File: src/rtl/kcpsmx_issue_pkg.sv
// Shared KCPSM3 decode definitions for the issue stage: opcodes, shift codes,
// instruction field positions and opcode classification helpers.
package kcpsmx3_inc;

  localparam int OPERAND_WIDTH = 8;

  localparam int OPCODE_MSB      = 17;
  localparam int OPCODE_LSB      = 13;
  localparam int OPB_SEL_BIT     = 12;
  localparam int SX_MSB          = 11;
  localparam int SX_LSB          = 8;
  localparam int SY_MSB          = 7;
  localparam int SY_LSB          = 4;
  localparam int KK_MSB          = 7;
  localparam int KK_LSB          = 0;
  localparam int SHIFT_DIR_BIT   = 3;
  localparam int SHIFT_OP_MSB    = 2;
  localparam int SHIFT_OP_LSB    = 1;
  localparam int SHIFT_CONST_BIT = 0;

  typedef enum logic [4:0] {
    OP_LOAD    = 5'h00,
    OP_AND     = 5'h05,
    OP_OR      = 5'h06,
    OP_XOR     = 5'h07,
    OP_TEST    = 5'h09,
    OP_COMPARE = 5'h0A,
    OP_ADD     = 5'h0C,
    OP_ADDCY   = 5'h0D,
    OP_SUB     = 5'h0E,
    OP_SUBCY   = 5'h0F,
    OP_RS      = 5'h10
  } opcode_t;

  // Names pair the right/left variants that share a fill-bit source.
  typedef enum logic [1:0] {
    SHIFT_SA     = 2'b00,
    SHIFT_RL_SRX = 2'b01,
    SHIFT_RR_SLX = 2'b10,
    SHIFT_SC     = 2'b11
  } shift_op_t;

  function automatic logic is_alu_op(input logic [4:0] op);
    case (op)
      OP_LOAD, OP_AND, OP_OR, OP_XOR, OP_TEST, OP_COMPARE,
      OP_ADD, OP_ADDCY, OP_SUB, OP_SUBCY, OP_RS: return 1'b1;
      default: return 1'b0;
    endcase
  endfunction

  function automatic logic writes_sx(input logic [4:0] op);
    case (op)
      OP_LOAD, OP_AND, OP_OR, OP_XOR, OP_ADD, OP_ADDCY,
      OP_SUB, OP_SUBCY, OP_RS: return 1'b1;
      default: return 1'b0;
    endcase
  endfunction

  function automatic logic updates_flags(input logic [4:0] op);
    return is_alu_op(op) && (op != OP_LOAD);
  endfunction

endpackage

File: src/rtl/kcpsmx_issue_regfile.sv
// s0..sF register file: two registered read ports, one write port.
// A read and write of the same register on one edge returns the old value.
module kcpsmx_regfile #(
  parameter int NUM_REGS = 16,
  parameter int ADDR_W   = $clog2(NUM_REGS),
  parameter int DATA_W   = 8
) (
  input  logic              clk,
  input  logic              reset,
  input  logic              rd_en,
  input  logic [ADDR_W-1:0] rd_addr_a,
  input  logic [ADDR_W-1:0] rd_addr_b,
  output logic [DATA_W-1:0] rd_data_a,
  output logic [DATA_W-1:0] rd_data_b,
  input  logic              wr_en,
  input  logic [ADDR_W-1:0] wr_addr,
  input  logic [DATA_W-1:0] wr_data
);

  logic [DATA_W-1:0] regs [NUM_REGS];

  always_ff @(posedge clk) begin
    if (reset) begin
      for (int i = 0; i < NUM_REGS; i++) regs[i] <= '0;
      rd_data_a <= '0;
      rd_data_b <= '0;
    end else begin
      if (wr_en) regs[wr_addr] <= wr_data;
      if (rd_en) begin
        rd_data_a <= regs[rd_addr_a];
        rd_data_b <= regs[rd_addr_b];
      end
    end
  end

endmodule

File: src/rtl/kcpsmx_issue.sv
// KCPSM3 decode/issue + writeback stage in front of kcpsmx_alu.
// Define KCPSMX_ISSUE_FWD_EN for a RAW bypass; otherwise RAW hazards stall one cycle.
module kcpsmx_issue
  import kcpsmx3_inc::*;
#(
  parameter int INSTR_WIDTH = 18,
  parameter int NUM_REGS    = 16,
  localparam int REG_ADDR_W = $clog2(NUM_REGS)
) (
  input  logic                     clk,
  input  logic                     reset,
  input  logic                     instr_valid,
  output logic                     instr_ready,
  input  logic [INSTR_WIDTH-1:0]   instr,
  input  logic                     flush,
  input  logic                     hold,
  output opcode_t                  alu_operation,
  output shift_op_t                alu_shift_operation,
  output logic                     alu_shift_direction,
  output logic                     alu_shift_constant,
  output logic [OPERAND_WIDTH-1:0] alu_operand_a,
  output logic [OPERAND_WIDTH-1:0] alu_operand_b,
  output logic                     alu_carry_in,
  input  logic [OPERAND_WIDTH-1:0] alu_result,
  input  logic                     alu_zero,
  input  logic                     alu_carry,
  output logic                     zero_flag,
  output logic                     carry_flag,
  output logic                     wb_valid,
  output logic [REG_ADDR_W-1:0]    wb_addr,
  output logic [OPERAND_WIDTH-1:0] wb_data,
  output logic                     unsup_pulse
);

  logic [4:0]               in_op;
  logic                     in_sel;
  logic [REG_ADDR_W-1:0]    in_sx, in_sy;
  logic [7:0]               in_kk;

  logic                     e_valid, e_sel;
  logic [4:0]               e_op;
  logic [REG_ADDR_W-1:0]    e_sx;
  logic [7:0]               e_kk;

  logic                     accept, retire, raw_stall;
  logic                     fwd_a, fwd_b;
  logic [OPERAND_WIDTH-1:0] fwd_data;
  logic [OPERAND_WIDTH-1:0] rd_a, rd_b;

  assign in_op  = instr[OPCODE_MSB:OPCODE_LSB];
  assign in_sel = instr[OPB_SEL_BIT];
  assign in_sx  = instr[SX_MSB:SX_LSB];
  assign in_sy  = instr[SY_MSB:SY_LSB];
  assign in_kk  = instr[KK_MSB:KK_LSB];

  assign instr_ready = !reset && !flush && !(e_valid && hold) && !raw_stall;
  assign accept      = instr_valid && instr_ready;
  assign retire      = e_valid && !hold && !flush && !reset;

  assign wb_valid    = retire && writes_sx(e_op);
  assign wb_addr     = wb_valid ? e_sx : '0;
  assign wb_data     = wb_valid ? alu_result : '0;
  assign unsup_pulse = retire && !is_alu_op(e_op);

`ifdef KCPSMX_ISSUE_FWD_EN
  assign raw_stall = 1'b0;

  // The register being written this edge is not visible through the
  // registered read, so the incoming ALU result is captured alongside it.
  always_ff @(posedge clk) begin
    if (reset) begin
      fwd_a    <= 1'b0;
      fwd_b    <= 1'b0;
      fwd_data <= '0;
    end else if (accept) begin
      fwd_a    <= wb_valid && (in_sx == e_sx);
      fwd_b    <= wb_valid && in_sel && (in_sy == e_sx);
      fwd_data <= alu_result;
    end
  end
`else
  assign raw_stall = e_valid && instr_valid && writes_sx(e_op) &&
                     ((in_sx == e_sx) || (in_sel && (in_sy == e_sx)));
  assign fwd_a    = 1'b0;
  assign fwd_b    = 1'b0;
  assign fwd_data = '0;
`endif

  always_ff @(posedge clk) begin
    if (reset) begin
      e_valid <= 1'b0;
      e_op    <= '0;
      e_sel   <= 1'b0;
      e_sx    <= '0;
      e_kk    <= '0;
    end else begin
      if (flush)       e_valid <= 1'b0;
      else if (accept) e_valid <= 1'b1;
      else if (retire) e_valid <= 1'b0;
      if (accept) begin
        e_op  <= in_op;
        e_sel <= in_sel;
        e_sx  <= in_sx;
        e_kk  <= in_kk;
      end
    end
  end

  always_ff @(posedge clk) begin
    if (reset) begin
      zero_flag  <= 1'b0;
      carry_flag <= 1'b0;
    end else if (retire && updates_flags(e_op)) begin
      zero_flag  <= alu_zero;
      carry_flag <= alu_carry;
    end
  end

  kcpsmx_regfile #(
    .NUM_REGS (NUM_REGS),
    .ADDR_W   (REG_ADDR_W),
    .DATA_W   (OPERAND_WIDTH)
  ) u_regfile (
    .clk       (clk),
    .reset     (reset),
    .rd_en     (accept),
    .rd_addr_a (in_sx),
    .rd_addr_b (in_sy),
    .rd_data_a (rd_a),
    .rd_data_b (rd_b),
    .wr_en     (wb_valid),
    .wr_addr   (e_sx),
    .wr_data   (alu_result)
  );

  // Unsupported opcodes present a harmless LOAD to the ALU.
  assign alu_operation       = is_alu_op(e_op) ? opcode_t'(e_op) : OP_LOAD;
  assign alu_shift_direction = (e_op == OP_RS) ? e_kk[SHIFT_DIR_BIT] : 1'b0;
  assign alu_shift_operation = (e_op == OP_RS) ? shift_op_t'(e_kk[SHIFT_OP_MSB:SHIFT_OP_LSB])
                                               : SHIFT_SA;
  assign alu_shift_constant  = (e_op == OP_RS) ? e_kk[SHIFT_CONST_BIT] : 1'b0;
  assign alu_operand_a       = fwd_a ? fwd_data : rd_a;
  assign alu_operand_b       = e_sel ? (fwd_b ? fwd_data : rd_b) : e_kk;
  assign alu_carry_in        = carry_flag;

endmodule
File: config.mk
export PLATFORM = ihp-sg13g2
export DESIGN_NAME = kcpsmx_issue
export DESIGN_NICKNAME = d
export VERILOG_FILES = /design/src/rtl/kcpsmx_issue_pkg.sv /design/src/rtl/kcpsmx_issue_regfile.sv /design/src/rtl/kcpsmx_issue.sv
export SDC_FILE = /design/constraint.sdc
export NUM_CORES = 1
export LEC_CHECK = 0
export ABC_AREA = 1
export BUFFER_PORTS_ARGS = -buffer_cell sg13g2_buf_2
export CORE_MARGIN = 20
export CORE_UTILIZATION = 25
export CTS_CLUSTER_SIZE = 8
export DETAILED_ROUTE_END_ITERATION = 8
export PLACE_DENSITY = 0.42
export SYNTH_ARGS = -nofsm -noshare
export SYNTH_HDL_FRONTEND = slang
export SYNTH_SLANG_ARGS = --single-unit
File: constraint.sdc
create_clock -name clk -period 1.95 [get_ports clk]
set_input_delay 0.39 -clock clk [delete_from_list [all_inputs] [get_ports clk]]
set_output_delay 0.39 -clock clk [all_outputs]
set_load 0.01 [all_outputs]
==> summary.txt <==
Floorplanning
  – DIE AREA: 0.0913 mm²
  – Tap cells: 0
  – Core area: 0.0672 mm²
  – Ports: 76
  – Standard-cell rows: 68
  – Chip Height: 302 µm
  – Chip width: 302 µm
  – Starting Density: 25.6%

Pwr
  – Int Power: 0.00731 W
  – Max rail drop VDD: 0.0110 V
  – Sw Ratio: 18.3%
  – Pwr/cell area: 426 mW/mm²
  – P_leak: 2950 nW
  – Psw: 0.00164 W
  – Clock power frac: 40.5%
  – Combinational share of power: 6.9%
  – Seq pwr share: 52.6%

Routing
  – Vias: 9377
  – Iter 0 DRT Violations: 459
  – Drt wl/cell: 33.8 µm
  – Pre-antenna DRT Iters: 5
  – Total wire length: 53.1 mm
  – Antenna violation net count after detailed routing: 0
  – Vias/cell: 5.98
  – DRC errors left: 0

Clock network
  – Clock root buffer: buf_8
  – CTS Sinks: 167
  – Maximum buffer depth of the clock tree: 3
  – Clock slew at reported path FFs: 30 ps
  – Worst skew pair latency: 390 ps
  – CTS tree: done
  – Cts bufs inserted: 49
  – H-tree level count: 5

Logic synthesis
  – Most used DFF post-synth: dfrbpq_1
  – Yosys reg bits: 167
  – Syn Inst Count: 1207
  – Synth area leaders: dfrbpq_1 (48%), o21ai_1 (15%), nand2_1 (8.6%), a21oi_1 (8.1%), inv_1 (3.3%)
  – Sequential fraction of the synthesis area: 47.6%
  – Netlist cell types: 33
  – Post-synthesis area per instance: 14.2 µm²
  – Most common cell in the netlist: o21ai_1
  – Synth cell count leaders: o21ai_1 (278), nand2_1 (203), dfrbpq_1 (167), a21oi_1 (154), inv_1 (104)
  – Post-Syn Area: 0.0172 mm²
  – YS warnings: 1
  – Yosys top cell area share: 47.6%
  – Post-synth top area cell: dfrbpq_1

Place
  – Cell Area, Placed: 0.0195 mm²
  – Buffers on Ports: 75
  – GP Congestion: 0.475
  – Cells after DPL: 1513
  – Dpl hpwl: 42.8 mm

Finish
  – Design Area, Final: 0.0211 mm²
  – Syn-to-layout area delta: 22.5%
  – Ant. Diodes: 0
  – Final #Nets: 1597
  – FILL cells: 4651
  – Share of cells above drive strength 1: 13.9%
  – Non-filler cells in the finished layout: 1569

Critical path
  – CP Launch Type: flip-flop
  – CP Data Required Time: 1560 ps
  – Worst reg2reg path endpoint: u_regfile.rd_data_b[0]
  – Crit Path Max Fanout: 8
  – Flop2flop setup slack: 330 ps
  – Crit. Startpoint: e_valid
  – Worst setup path end: wb_data[3]
  – Critical path arrival: 1370 ps
  – Critical Path End Type: output pin
  – RR Startpoint: e_sx[1]
  – FF-to-FF path depth: 12
  – CP Class: reg2out

GRT
  – Vias in the first global route: 9669
  – Initial antenna violation count: 0
  – First-pass GRT wire length: 75.8 mm
  – Largest net degree at the start of global routing: 17
  – Total gr overflow: 0
  – GRT Total Usage: 7.67%

Hold path
  – Hold Path Origin: instr[0]
  – Hold WC Path Type: in2reg

Outcome
  – Outcome: finished, violations left
  – Failing checks: max-fanout violations

Timing
  – Final hold slack: 212 ps
  – Final Hold Viols: 0
  – Fin Clk Skew: 7.76 ps
  – Final Cycle Share: 90.2%
  – Total Neg Setup Slack: 0 ps
  – Worst slew pin tran: 408 ps
  – Slew margin rel.: 83.7%
  – F_max: 569 MHz
  – Final setup fails: 0
  – Period minus WS final: 1760 ps
  – Pins over their fanout limit: 1
  – Final Max Slew Viols: 0
  – RSZ-0062 raised after global routing: false

Flow run
  – Max Cap Viol: 0
cells by family after synthesis:
family,share of synthesized area (%)
XOR/XNOR,0.507
other,0.0422
buffers and inverters,8.53
flip-flops,47.6
AO/OA/AOI/OAI,26.2
AND/OR/NAND/NOR,16.9
multiplexers,0.211
layout make-up:
cell class                 instances  area, µm²  share of cell area [%]
clock buffer                      49       1500                    7.14
clock inverter                     7       38.1                   0.181
inverter                         110        617                    2.93
multi-input combinational        842       7530                    35.7
sequential                       167       8180                    38.9
tie                              167       1210                    5.76
timing repair buffer             227       1980                    9.38
cells in the final DEF (no fill, tap or decap), drive strengths merged, types with 5 or more instances in the layout:
cell type	instances
nand3	50
nor2b	7
o21ai	278
nor2	43
a221oi	8
buf	276
nand2b	7
inv	117
nor3	14
a21oi	171
xor2	5
a22oi	10
nand2	226
dfrbpq	167
tiehi	167
a21o	9
how the worst min path moves through the flow:
| stage | cells past startpoint | endpoint | slack (ps) |
|---|---|---|---|
| finish | 3 | e_kk[0] | 210 |
| global route | 3 | alu_carry_in | 160 |
| CTS | 4 | e_valid | 140 |
| detailed placement | 2 | u_regfile.regs[3][5] | 280 |
| global placement | 2 | u_regfile.regs[9][2] | 280 |
| floorplan | 2 | u_regfile.regs[0][2] | 270 |
registers in the layout, indices dropped and copies added, names as in the netlist, named ones only:
signal / flops
e_kk: 8
u_regfile.rd_data_a: 8
zero_flag: 1
u_regfile.regs: 128
u_regfile.rd_data_b: 8
e_op: 5
e_sx: 4
e_sel: 1
e_valid: 1
alu_carry_in: 1
stage by stage:
stage	utilization (%)	setup WS (ps)	power, W
detailed placement	29.0	22.8	0.00537
global route	31.3	21.5	0.00924
CTS	31.3	85.7	0.00902
global placement	29.0	29.0	0.00537
finish	31.3	192	0.00896
floorplan	-	452	0.00510
power by group through the flow:
stage | logic [W] | registers, W | clock network [W]
after floorplan | 0.000364 | 0.00474 | 0
after global placement | 0.000620 | 0.00475 | 0
after detailed placement | 0.000616 | 0.00475 | 0
after CTS | 0.000618 | 0.00471 | 0.00369
after global routing | 0.000693 | 0.00471 | 0.00384
final | 0.000620 | 0.00471 | 0.00363
worst max-delay path, cell delays in order (launching register included):
cell	delay, ps
dfrbpq_1	190
inv_1	40
nor3_2	100
inv_1	70
nor2_2	80
inv_2	60
buf_1	130
buf_2	130
nor2_1	70
buf_2	110
timing repair:
item | CTS | global route
hold buffers | 0 | 0
hold endpoints to repair | 0 | 0
setup endpoints to repair | 0 | 1
resized for setup | 0 | 1
setup buffers | 0 | 0
per-layer routing:
layer / global-route usage (%) / routed length [µm] / vias up
Metal1: - / - / 4765
Metal5: 0 / 54 / -
Metal4: 0.193 / 1340 / 6
Metal3: 13.5 / 26100 / 174
Metal2: 17.3 / 25600 / 4432
No activity file was read; power rests on OpenSTA's default activity.
